File: src/rtl/hr_pkg.sv
// Shared encoding and defaults for the heart-rate measurement sequencer.
package hr_pkg;

  // Sequencer states
  localparam logic [2:0] ST_IDLE    = 3'd0;
  localparam logic [2:0] ST_CLEAR   = 3'd1;
  localparam logic [2:0] ST_COUNT   = 3'd2;
  localparam logic [2:0] ST_CAPTURE = 3'd3;
  localparam logic [2:0] ST_CHECK   = 3'd4;

  // Default sizing: 15 ticks at 1 Hz, x4 scaling gives beats per minute
  localparam int CW_DEF          = 8;
  localparam int WIN_TICKS_DEF   = 15;
  localparam int SCALE_SHIFT_DEF = 2;

  // Saturation value for the default bpm width
  localparam logic [CW_DEF-1:0] BPM_SAT_DEF = {CW_DEF{1'b1}};

  // Window counter width: enough bits for 0..ticks-1, never less than one
  function automatic int win_w(input int ticks);
    return (ticks > 1) ? $clog2(ticks) : 1;
  endfunction

endpackage

File: src/rtl/hr_beat_sync.sv
// Brings the asynchronous sensor pulse into the clk domain and emits a
// single-cycle pulse for each rising edge. A long high level counts once.
module hr_beat_sync (
  input  logic clk,
  input  logic rst,
  input  logic beat_in,
  output logic beat_pulse
);

  logic sync1_q, sync1_d;
  logic sync2_q, sync2_d;
  logic prev_q,  prev_d;

  // Next values of the synchronizer chain and the edge-history flop
  always_comb begin
    sync1_d = beat_in;
    sync2_d = sync1_q;
    prev_d  = sync2_q;
  end

  // Synchronizer and edge register, cleared asynchronously
  always_ff @(posedge clk or posedge rst) begin
    if (rst) begin
      sync1_q <= 1'b0;
      sync2_q <= 1'b0;
      prev_q  <= 1'b0;
    end else begin
      sync1_q <= sync1_d;
      sync2_q <= sync2_d;
      prev_q  <= prev_d;
    end
  end

  // Pulse is decoded from registers only, so it is glitch-free
  assign beat_pulse = sync2_q & ~prev_q;

endmodule

File: src/rtl/hr_measure_ctrl.sv
// Measurement sequencer: clear -> count -> capture -> compare, repeated until
// cls. Produces bpm from a fixed tick window and the over-threshold alarm.
module hr_measure_ctrl
  import hr_pkg::*;
#(
  parameter int WIN_TICKS   = WIN_TICKS_DEF,
  parameter int SCALE_SHIFT = SCALE_SHIFT_DEF,
  parameter int CW          = CW_DEF
) (
  input  logic          clk,
  input  logic          rst,
  input  logic          start,
  input  logic          cls,
  input  logic          tick,
  input  logic          beat_in,
  input  logic [CW-1:0] set_pulso,
  output logic          clear,
  output logic          en_count,
  output logic          en_cap,
  output logic [CW-1:0] bpm,
  output logic          alarm,
  output logic          busy
);

  localparam int WW = win_w(WIN_TICKS);
  localparam int BW = CW + SCALE_SHIFT;
  localparam logic [WW-1:0] WIN_LAST  = WW'(WIN_TICKS - 1);
  localparam logic [CW-1:0] CNT_MAX   = {CW{1'b1}};
  localparam logic [BW-1:0] BPM_SAT_W = BW'(CNT_MAX);

  logic [2:0]    state_q, state_d;
  logic [CW-1:0] beat_cnt_q, beat_cnt_d;
  logic [WW-1:0] win_cnt_q, win_cnt_d;
  logic [CW-1:0] bpm_q, bpm_d;
  logic          alarm_q, alarm_d;
  logic          beat_pulse;
  logic [BW-1:0] bpm_wide;

  hr_beat_sync u_beat_sync (
    .clk        (clk),
    .rst        (rst),
    .beat_in    (beat_in),
    .beat_pulse (beat_pulse)
  );

  // Scale at full width so overflow is visible before saturation
  assign bpm_wide = BW'(beat_cnt_q) << SCALE_SHIFT;

  // Next-state, counter and result logic; cls overrides every state
  always_comb begin
    state_d    = state_q;
    beat_cnt_d = beat_cnt_q;
    win_cnt_d  = win_cnt_q;
    bpm_d      = bpm_q;
    alarm_d    = alarm_q;
    case (state_q)
      ST_IDLE: begin
        if (start) state_d = ST_CLEAR;
      end
      ST_CLEAR: begin
        beat_cnt_d = '0;
        win_cnt_d  = '0;
        state_d    = ST_COUNT;
      end
      ST_COUNT: begin
        if (beat_pulse && (beat_cnt_q != CNT_MAX)) beat_cnt_d = beat_cnt_q + 1'b1;
        if (tick) begin
          if (win_cnt_q == WIN_LAST) state_d = ST_CAPTURE;
          else                       win_cnt_d = win_cnt_q + 1'b1;
        end
      end
      ST_CAPTURE: begin
        bpm_d   = (bpm_wide > BPM_SAT_W) ? CNT_MAX : bpm_wide[CW-1:0];
        state_d = ST_CHECK;
      end
      ST_CHECK: begin
        alarm_d = (bpm_q > set_pulso);
        state_d = ST_CLEAR;
      end
      default: state_d = ST_IDLE;
    endcase
    if (cls) begin
      state_d = ST_IDLE;
      bpm_d   = '0;
      alarm_d = 1'b0;
    end
  end

  // State and datapath registers
  always_ff @(posedge clk or posedge rst) begin
    if (rst) begin
      state_q    <= ST_IDLE;
      beat_cnt_q <= '0;
      win_cnt_q  <= '0;
      bpm_q      <= '0;
      alarm_q    <= 1'b0;
    end else begin
      state_q    <= state_d;
      beat_cnt_q <= beat_cnt_d;
      win_cnt_q  <= win_cnt_d;
      bpm_q      <= bpm_d;
      alarm_q    <= alarm_d;
    end
  end

  // Moore decodes of the state register
  assign clear    = (state_q == ST_CLEAR);
  assign en_count = (state_q == ST_COUNT);
  assign en_cap   = (state_q == ST_CAPTURE);
  assign busy     = (state_q != ST_IDLE);
  assign bpm      = bpm_q;
  assign alarm    = alarm_q;

endmodule

File: config.mk
export PLATFORM = ihp-sg13g2
export DESIGN_NAME = hr_measure_ctrl
export DESIGN_NICKNAME = d
export VERILOG_FILES = /design/src/rtl/hr_pkg.sv /design/src/rtl/hr_beat_sync.sv /design/src/rtl/hr_measure_ctrl.sv
export SDC_FILE = /design/constraint.sdc
export NUM_CORES = 1
export LEC_CHECK = 0
export ABC_CLOCK_PERIOD_IN_PS = 1100
export BUFFER_PORTS_ARGS = -buffer_cell sg13g2_buf_2
export CORE_ASPECT_RATIO = 1.2
export CORE_MARGIN = 35
export CORE_UTILIZATION = 49
export DETAILED_ROUTE_END_ITERATION = 8
export PLACE_DENSITY = 0.8
export SETUP_SLACK_MARGIN = 0.05
export SYNTH_ARGS = -nofsm -noshare
export SYNTH_HDL_FRONTEND = slang
export SYNTH_SLANG_ARGS = --single-unit
File: constraint.sdc
create_clock -name clk -period 1.1 [get_ports clk]
set_input_delay 0.11 -clock clk [delete_from_list [all_inputs] [get_ports clk]]
set_output_delay 0.11 -clock clk [all_outputs]
set_load 0.1 [all_outputs]
==> results of run 1 <==
[routing by layer]
layer / track usage / share of wire / vias up
Metal3: 0.0595 / 0.48 / 13
Metal5: 0 / 0 / -
Metal2: 0.0740 / 0.50 / 563
Metal1: - / - / 639
Metal4: 0 / 0.013 / 0
[layout make-up]
type                            instances  area [um^2]  share of cell area
Timing Repair Buffer                   50          461               0.157
Multi-Input combinational cell        106         1040               0.353
Clock buffer                            5         72.6              0.0247
Clock inverter                          2         10.9             0.00371
Inverter                               13         74.4              0.0253
Sequential cell                        26         1280               0.437
[cells by family after synthesis]
group           Yosys count  synth area share
xor+xnor                  1           0.00606
simple gates             77             0.297
flops                    26             0.531
compound gates           26             0.105
mux                       2            0.0159
buf+inv                  17            0.0447
[cell usage in the layout, fill, tap and decap left out, types with 3 or more instances in the layout]
master,Yosys,layout
buf_2,0,23
buf_1,3,22
dfrbpq_1,26,21
nor2_1,17,17
o21ai_1,16,16
nor3_1,15,15
inv_1,13,13
nand2b_1,9,9
buf_4,1,7
nand3_1,6,6
a21oi_1,6,5
dfrbpq_2,0,5
and3_1,4,4
nand2_1,5,4
nand4_1,3,3
and2_1,3,3
nand3b_1,3,3
nor2b_1,3,3
[stage by stage]
step | TNS, ps | hold WS (ps)
6_report | 0 | 79.7
5_1_grt | 0 | 77.0
4_1_cts | 0 | 72.3
3_5_place_dp | 0 | 190
3_3_place_gp | 0 | 189
2_1_floorplan | -1780 | 142
[registers in the layout, summed over array words and instances, names as in the netlist]
| register | count |
|---|---|
| win_cnt_q | 4 |
| u_beat_sync.prev_d | 1 |
| u_beat_sync.prev_q | 1 |
| alarm | 1 |
| u_beat_sync.sync1_q | 1 |
| state_q | 3 |
| bpm | 7 |
| beat_cnt_q | 8 |
[power groups by stage]
stage                     clock network (mW)  registers, mW  logic [mW]
final                                  0.383           1.37       0.290
after global routing                   0.423           1.38       0.312
after CTS                              0.388           1.37       0.279
after detailed placement                   0           1.39       0.264
after global placement                     0           1.39       0.260
after floorplan                            0           1.42       0.150
[timing repair]
action,in CTS,in global routing
gates resized for setup,3,6
endpoints found under the hold margin,1,0
pin swaps,2,3
setup buffers,3,4
setup endpoints to repair,4,15
hold buffers,1,0
[final timing paths]
path / start / end / depth (start not counted)
min in group asynchronous: rst / beat_cnt_q[2] / 2
max in group asynchronous: rst / bpm[6] / 3
setup reg to reg: beat_cnt_q[2] / beat_cnt_q[1] / 6
hold reg to reg: u_beat_sync.sync1_q / u_beat_sync.prev_d / 0
hold / removal: cls / state_q[1] / 2
setup / recovery: beat_cnt_q[2] / beat_cnt_q[1] / 6
[critical path, cell delays in order, from the launching register on]
cell,delay (ps)
dfrbpq_2,200
and3_1,130
nand4_1,170
and2_2,160
buf_1,90
a21oi_1,100
nor2_1,50
==> impl_metrics.env, run 1 <==
export IMPL_status="completed"
export IMPL_regToRegSetupSlack_ps=80
export IMPL_hold_class="input port to register"
export IMPL_die_w_um=134
export IMPL_cp_required_ps=1190
export IMPL_syn_to_final_growth_pct=22.6
export IMPL_drv_slew=0
export IMPL_pwr_share_comb=0.142
export IMPL_switching_share=0.206
export IMPL_dp_cells=187
export IMPL_wl_per_cell_um=24.0
export IMPL_hold_viol=0
export IMPL_skew_ps=3.22
export IMPL_worst_pin_slew_ps=233
export IMPL_core_mm2=0.00455
export IMPL_path_clk_slew_ps=50
export IMPL_p_leak_nw=117
export IMPL_vdd_drop_max_mv=5.69
export IMPL_wl_mm=4.84
export IMPL_internal_power_mw=1.62
export IMPL_cp_arrival_ps=1100
export IMPL_clkPwrFrac=0.187
export IMPL_cp_max_fo=5
export IMPL_wl_metal4_um=64
export IMPL_fin_ws_ps=82.6
export IMPL_rows=19
export IMPL_power_total_mw=2.05
export IMPL_drc_errors=0
export IMPL_dp_slack_ps=66.1
export IMPL_clock_sinks=26
export IMPL_fin_util=0.646
export IMPL_relSlewSlack=0.907
export IMPL_synthCells=149
export IMPL_seq_area_frac_synth=0.531
export IMPL_avgSynthCellArea_um2=16.1
export IMPL_fin_nets=216
export IMPL_max_freq_mhz=983
export IMPL_fanout_violations=0
export IMPL_drtIter0Drc=69
export IMPL_synth_top_area_share=0.531
export IMPL_ys_seq_elements=26
export IMPL_grt_pass1_vias=1220
export IMPL_numCtsBuffers=5
export IMPL_power_density_mw_per_mm2=696
export IMPL_drtAntennaViolNets=0
export IMPL_cts_tree="built"
export IMPL_port_buffers=26
export IMPL_ys_warnings_count=1
export IMPL_dr_pass1_iters=3
export IMPL_taps=0
export IMPL_grt_pass1_wl_mm=7.37
export IMPL_synth_most_common_cell="dfrbpq_1"
export IMPL_ys_flop_type="dfrbpq_1"
export IMPL_syn_nets=163
export IMPL_yosysTopAreaCell="dfrbpq_1"
export IMPL_finalNonFillerCells=202
export IMPL_die_y_um=147
export IMPL_syn_area_mm2=0.00240
export IMPL_ys_top_cells_by_area="dfrbpq_1 (53%), o21ai_1 (6.1%), nor3_1 (5.7%)"
export IMPL_grt_max_degree=9
export IMPL_fin_crit_sh=0.925
export IMPL_setup_viol=0
export IMPL_crit_path_start_kind="register"
export IMPL_period_minus_slack_ps=1020
export IMPL_clock_path_buffers=2
export IMPL_via_per_inst=6.01
export IMPL_dpl_hpwl_mm=3.80
export IMPL_dieArea_mm2=0.0196
export IMPL_vias=1215
export IMPL_crit_type="register to register"
export IMPL_dpl_cell_area_mm2=0.00274
export IMPL_end_kind="register"
export IMPL_grt_setup_unrepaired="yes"
export IMPL_antennaDiodeCount=0
export IMPL_clock_root_buffer="buf_4"
export IMPL_final_cell_area_mm2=0.00294
export IMPL_synthTopCellsByCount="dfrbpq_1 (26), nor2_1 (17), o21ai_1 (16), nor3_1 (15), inv_1 (13)"
export IMPL_initial_core_util=0.527
export IMPL_fillers=231
export IMPL_ios=27
export IMPL_antenna_found_initial=0
export IMPL_seqPwrFrac=0.671
export IMPL_wl_metal3_mm=2.34
export IMPL_insertion_delay_ps=200
export IMPL_overflow=0
export IMPL_wl_metal2_mm=2.44
export IMPL_place_gp_congestion=0.507
export IMPL_ys_types=29
export IMPL_htree_levels=2
export IMPL_drive_gt1_frac=0.233
export IMPL_cap_violations=0
export IMPL_track_usage=0.0331
export IMPL_power_switching_mw=0.422
(Power assumes the default switching activity.)
==> run 2: changes to the inputs <==
Settings changed: PLACE_DENSITY 0.8 to 0.76.
==> run 2 against run 1 <==
Effect of this change:
- sequential cell count did not move
- sequential share of layout area is essentially flat
- first-iteration DRC count up 59%
- highest routed layer unchanged
- critical path depth fell by 1
- largest cell class unchanged
- critical path type unchanged
- clock-buffer cell count stayed put
- core utilization about the same
- critical endpoint is now beat_cnt_q[2]
- via count fell by 4.3%
- sequential power barely moved
- non-clock buffer count down 1
- global-route usage up 0.096 points
==> impl_metrics.env, run 2 (synthesized netlist as in run 1, its figures left out) <==
export IMPL_insertion_delay_ps=200
export IMPL_worst_pin_slew_ps=234
export IMPL_die_y_um=147
export IMPL_drive_gt1_frac=0.239
export IMPL_htree_levels=2
export IMPL_numCtsBuffers=5
export IMPL_fillers=242
export IMPL_rows=19
export IMPL_initial_core_util=0.527
export IMPL_clock_root_buffer="buf_4"
export IMPL_clock_path_buffers=2
export IMPL_layout_commonest_cell="buf_2"
export IMPL_dr_pass1_iters=4
export IMPL_dpl_hpwl_mm=3.96
export IMPL_hold_ws_ps=70.9
export IMPL_cp_required_ps=1190
export IMPL_dieArea_mm2=0.0196
export IMPL_cp_max_fo=5
export IMPL_syn_to_final_growth_pct=22.5
export IMPL_hold_viol=0
export IMPL_cap_violations=0
export IMPL_wl_per_cell_um=25.0
export IMPL_grt_pass1_vias=1166
export IMPL_clock_sinks=26
export IMPL_vdd_drop_max_mv=7.58
export IMPL_crit_type="register to register"
export IMPL_status="completed"
export IMPL_relSlewSlack=0.907
export IMPL_mostFrequentLayoutCells="buf_2 (23), dfrbpq_1 (21), buf_1 (21)"
export IMPL_slowest_stage="dfrbpq_2"
export IMPL_grt_max_degree=9
export IMPL_taps=0
export IMPL_period_minus_slack_ps=1030
export IMPL_fin_nets=215
export IMPL_regMostFlops="beat_cnt_q"
export IMPL_die_w_um=134
export IMPL_dpl_cell_area_mm2=0.00273
export IMPL_via_per_inst=5.79
export IMPL_overflow=0
export IMPL_power_density_mw_per_mm2=694
export IMPL_largest_register_ffs=8
export IMPL_crit_top_cell="and3_1"
export IMPL_cts_tree="built"
export IMPL_ios=27
export IMPL_p_leak_nw=115
export IMPL_antenna_found_initial=0
export IMPL_skew_ps=3.92
export IMPL_path_cells="and3_1, nand4_1, and2_2, and3_1, mux2_1"
export IMPL_place_gp_congestion=0.505
export IMPL_hold_class="input port to register"
export IMPL_cp_arrival_ps=1120
export IMPL_final_cell_area_mm2=0.00294
export IMPL_core_mm2=0.00455
export IMPL_drtIter0Drc=110
export IMPL_drc_errors=0
export IMPL_wl_mm=5.02
export IMPL_fanout_violations=0
export IMPL_vias=1163
export IMPL_antennaDiodeCount=0
export IMPL_max_freq_mhz=971
export IMPL_drv_slew=0
export IMPL_track_usage=0.0340
export IMPL_cp_slowest_stage_delay_ps=200
export IMPL_port_buffers=26
export IMPL_setup_viol=0
export IMPL_fin_crit_sh=0.936
export IMPL_fin_util=0.645
export IMPL_grt_pass1_wl_mm=7.43
export IMPL_end_kind="register"
export IMPL_path_clk_slew_ps=50
export IMPL_drtAntennaViolNets=0
export IMPL_grt_setup_unrepaired="yes"
export IMPL_crit_path_start_kind="register"
==> run 2: changes by cell type in the layout (fill, tap and decap cells not counted) <==
cell	previous run	this run
inv_4	0	1
buf_1	22	21
inv_1	13	12
==> run 2: power by group <==
part	switching, mW	internal (mW)
Combinational	0.186	0.101
Sequential	0.0266	1.35
Clock	0.203	0.174
Total	0.415	1.62
==> run 2: layout make-up <==
type	instances	area, um^2	area share
Sequential cell	26	1280	0.437
Multi-Input combinational cell	106	1040	0.353
Timing Repair Buffer	49	454	0.155
Inverter	13	79.8	0.0272
Clock buffer	5	72.6	0.0247
Clock inverter	2	10.9	0.00371
==> run 2: per-layer routing <==
metal / vias to the layer above / global-route usage / share of wire / wire length (um)
Metal1: 635 / - / - / -
Metal3: 18 / 0.0567 / 0.45 / 2250
Metal2: 510 / 0.0817 / 0.54 / 2690
Metal4: 0 / 0 / 0.017 / 83
Metal5: - / 0 / 0 / 0
==> run 2: through the flow <==
stage / std cells / power (mW) / setup TNS [ps] / setup WS, ps
global placement: 186 / 1.65 / 0 / 88.9
CTS: 197 / 2.04 / 0 / 55.6
global route: 201 / 2.10 / 0 / 8.88
detailed placement: 186 / 1.65 / 0 / 43.0
finish: 201 / 2.04 / 0 / 70.0
floorplan: 149 / 1.57 / -1780 / -199
==> run 2: critical path, delay by kind of cell, from the launching register on <==
kind / cells / cell delay, ps
flip-flops: 1 / 200
AND/OR/NAND/NOR: 4 / 590
multiplexers: 1 / 130
==> run 2: final timing paths <==
kind,from,end,slack [ps],cells after the start
worst max-delay path,beat_cnt_q[5],beat_cnt_q[2],70,5
worst min-delay path,cls,state_q[2],70,2
worst max register to register,beat_cnt_q[5],beat_cnt_q[2],70,5
worst min register to register,u_beat_sync.sync1_q,u_beat_sync.prev_d,200,0
max in group asynchronous,rst,alarm,620,3
min in group asynchronous,rst,beat_cnt_q[0],180,2
==> run 2: repair_timing <==
| item | CTS | global route |
|---|---|---|
| hold buffers | 1 | 0 |
| pin swaps | 3 | 4 |
| setup endpoints to repair | 5 | 6 |
| endpoints found under the hold margin | 1 | 0 |
| gates resized for setup | 6 | 5 |
| setup buffers | 3 | 4 |
==> run 3: changes to the inputs <==
Settings changed: GPL_TIMING_DRIVEN set to 0, RECOVER_POWER set to 50.
==> run 3 against run 2 <==
Effect of this change:
- total power grew 1.0%
- clock-buffer cell count is the same
- global-route usage is essentially flat
- clock skew grew 2.3 ps
- sequential power is essentially flat
- core utilization grew 4.0 points
- hold slack gained 35 ps
- register-to-register slack lost 20 ps
- clock power shrank 2%
- combinational power grew 7%
- worst setup slack lost 19 ps
- critical path type unchanged
- critical endpoint is now beat_cnt_q[5]
==> impl_metrics.env, run 3 (synthesized netlist as in run 1, its figures left out) <==
export IMPL_status="completed"
export IMPL_regToRegSetupSlack_ps=50
export IMPL_min_path_cells=3
export IMPL_taps=0
export IMPL_clock_sinks=26
export IMPL_via_per_inst=6.04
export IMPL_timing_rr_end="beat_cnt_q[5]"
export IMPL_grt_pass1_vias=1232
export IMPL_hold_ws_ps=106
export IMPL_fillers=227
export IMPL_fin_nets=227
export IMPL_wl_mm=5.26
export IMPL_clock_path_buffers=2
export IMPL_dr_pass1_iters=4
export IMPL_grt_pass1_wl_mm=7.50
export IMPL_r2r_start="state_q[2]"
export IMPL_track_usage=0.0338
export IMPL_vias=1287
export IMPL_hold_path_end="state_q[0]"
export IMPL_path_cells="nand2b_1, nor4_2, and2_2, buf_4, nand3_1, o21ai_1"
export IMPL_htree_levels=2
export IMPL_fanout_violations=0
export IMPL_die_y_um=147
export IMPL_syn_to_final_growth_pct=30.1
export IMPL_vdd_drop_max_mv=6.31
export IMPL_numCtsBuffers=5
export IMPL_die_w_um=134
export IMPL_worst_pin_slew_ps=251
export IMPL_wl_metal2_mm=2.63
export IMPL_cap_violations=0
export IMPL_regMostFlops="beat_cnt_q"
export IMPL_drc_errors=0
export IMPL_layout_area_seq_mm2=0.00129
export IMPL_ios=27
export IMPL_cp_slowest_stage_delay_ps=200
export IMPL_antenna_found_initial=0
export IMPL_cp_max_fo=5
export IMPL_hold_viol=0
export IMPL_clock_root_buffer="buf_4"
export IMPL_dpl_hpwl_mm=3.62
export IMPL_rows=19
export IMPL_grt_max_degree=9
export IMPL_p_leak_nw=108
export IMPL_overflow=0
export IMPL_skew_ps=6.21
export IMPL_slowest_stage="dfrbpq_2"
export IMPL_crit_type="register to register"
export IMPL_wl_per_cell_um=24.7
export IMPL_power_density_mw_per_mm2=661
export IMPL_drv_slew=0
export IMPL_initial_core_util=0.527
export IMPL_fin_crit_sh=0.954
export IMPL_largest_register_ffs=8
export IMPL_routed_top_layer="Metal4"
export IMPL_setup_worst_path_start="state_q[2]"
export IMPL_end_kind="register"
export IMPL_reg2reg_depth=6
export IMPL_max_freq_mhz=953
export IMPL_layout_commonest_cell="buf_1"
export IMPL_insertion_delay_ps=200
export IMPL_cp_arrival_ps=1120
export IMPL_drtIter0Drc=82
export IMPL_mostFrequentLayoutCells="buf_1 (30), buf_2 (24), nor2_1 (17), dfrbpq_1 (17), o21ai_1 (16)"
export IMPL_setup_viol=0
export IMPL_power_total_mw=2.06
export IMPL_path_clk_slew_ps=50
export IMPL_core_mm2=0.00455
export IMPL_wl_metal4_um=262
export IMPL_min_from="cls"
export IMPL_antennaDiodeCount=0
export IMPL_wl_metal3_mm=2.36
export IMPL_place_gp_congestion=0.504
export IMPL_period_minus_slack_ps=1050
export IMPL_multi_input_comb_area_mm2=0.00105
export IMPL_relSlewSlack=0.900
export IMPL_drtAntennaViolNets=0
export IMPL_cp_required_ps=1170
export IMPL_drive_gt1_frac=0.263
export IMPL_crit_path_start_kind="register"
export IMPL_hold_class="input port to register"
export IMPL_grt_setup_unrepaired="yes"
export IMPL_port_buffers=26
export IMPL_dieArea_mm2=0.0196
export IMPL_cts_tree="built"
==> run 3: layer usage <==
layer	vias up	GRT usage
Metal5	-	0
Metal4	0	0
Metal3	44	0.0573
Metal2	583	0.0798
Metal1	660	-
==> run 3: worst max-delay path by stage <==
stage                          endpoint  slack, ps  depth (start not counted)
after floorplan           beat_cnt_q[0]       -200                          4
after global placement    beat_cnt_q[2]        -90                          5
after detailed placement  beat_cnt_q[2]       -120                          5
after CTS                 beat_cnt_q[5]         50                          6
after global routing      beat_cnt_q[4]        -30                          6
final                     beat_cnt_q[5]         50                          6
==> run 3: stage by stage <==
stage	setup TNS [ps]	instances	setup WS (ps)	util	area, um^2
2_1_floorplan	-1780	149	-199	-	2410
3_3_place_gp	-144	175	-87.3	0.582	2650
3_5_place_dp	-216	181	-117	0.591	2690
4_1_cts	0	202	54.4	0.654	2970
5_1_grt	-79.8	213	-33.3	0.685	3120
6_report	0	213	50.9	0.685	3120
==> run 3: area by class of cell <==
cell class,count,share of cell area
Sequential cell,26,0.414
Inverter,13,0.0274
Clock inverter,2,0.00349
Buffer,4,0.0146
Timing Repair Buffer,57,0.180
Multi-Input combinational cell,106,0.338
Clock buffer,5,0.0233
==> run 3: critical path: cells and delay by family (launching register included) <==
kind	cells	cell delay, ps
and+or+nand+nor	4	530
AOI/OAI and AO/OA	1	100
buffers and inverters	1	100
DFF	1	200
==> run 3: power breakdown <==
part | switching (mW) | internal (mW)
logic | 0.193 | 0.113
registers | 0.0308 | 1.35
clock network | 0.196 | 0.173
==> run 3: timing repair <==
| item | in CTS | in global routing |
|---|---|---|
| resized for setup | 17 | 6 |
| hold buffers | 1 | 0 |
| setup buffers | 13 | 11 |
| pin swaps | 4 | 7 |
| endpoints found under the hold margin | 1 | 0 |
| setup endpoints to repair | 17 | 12 |
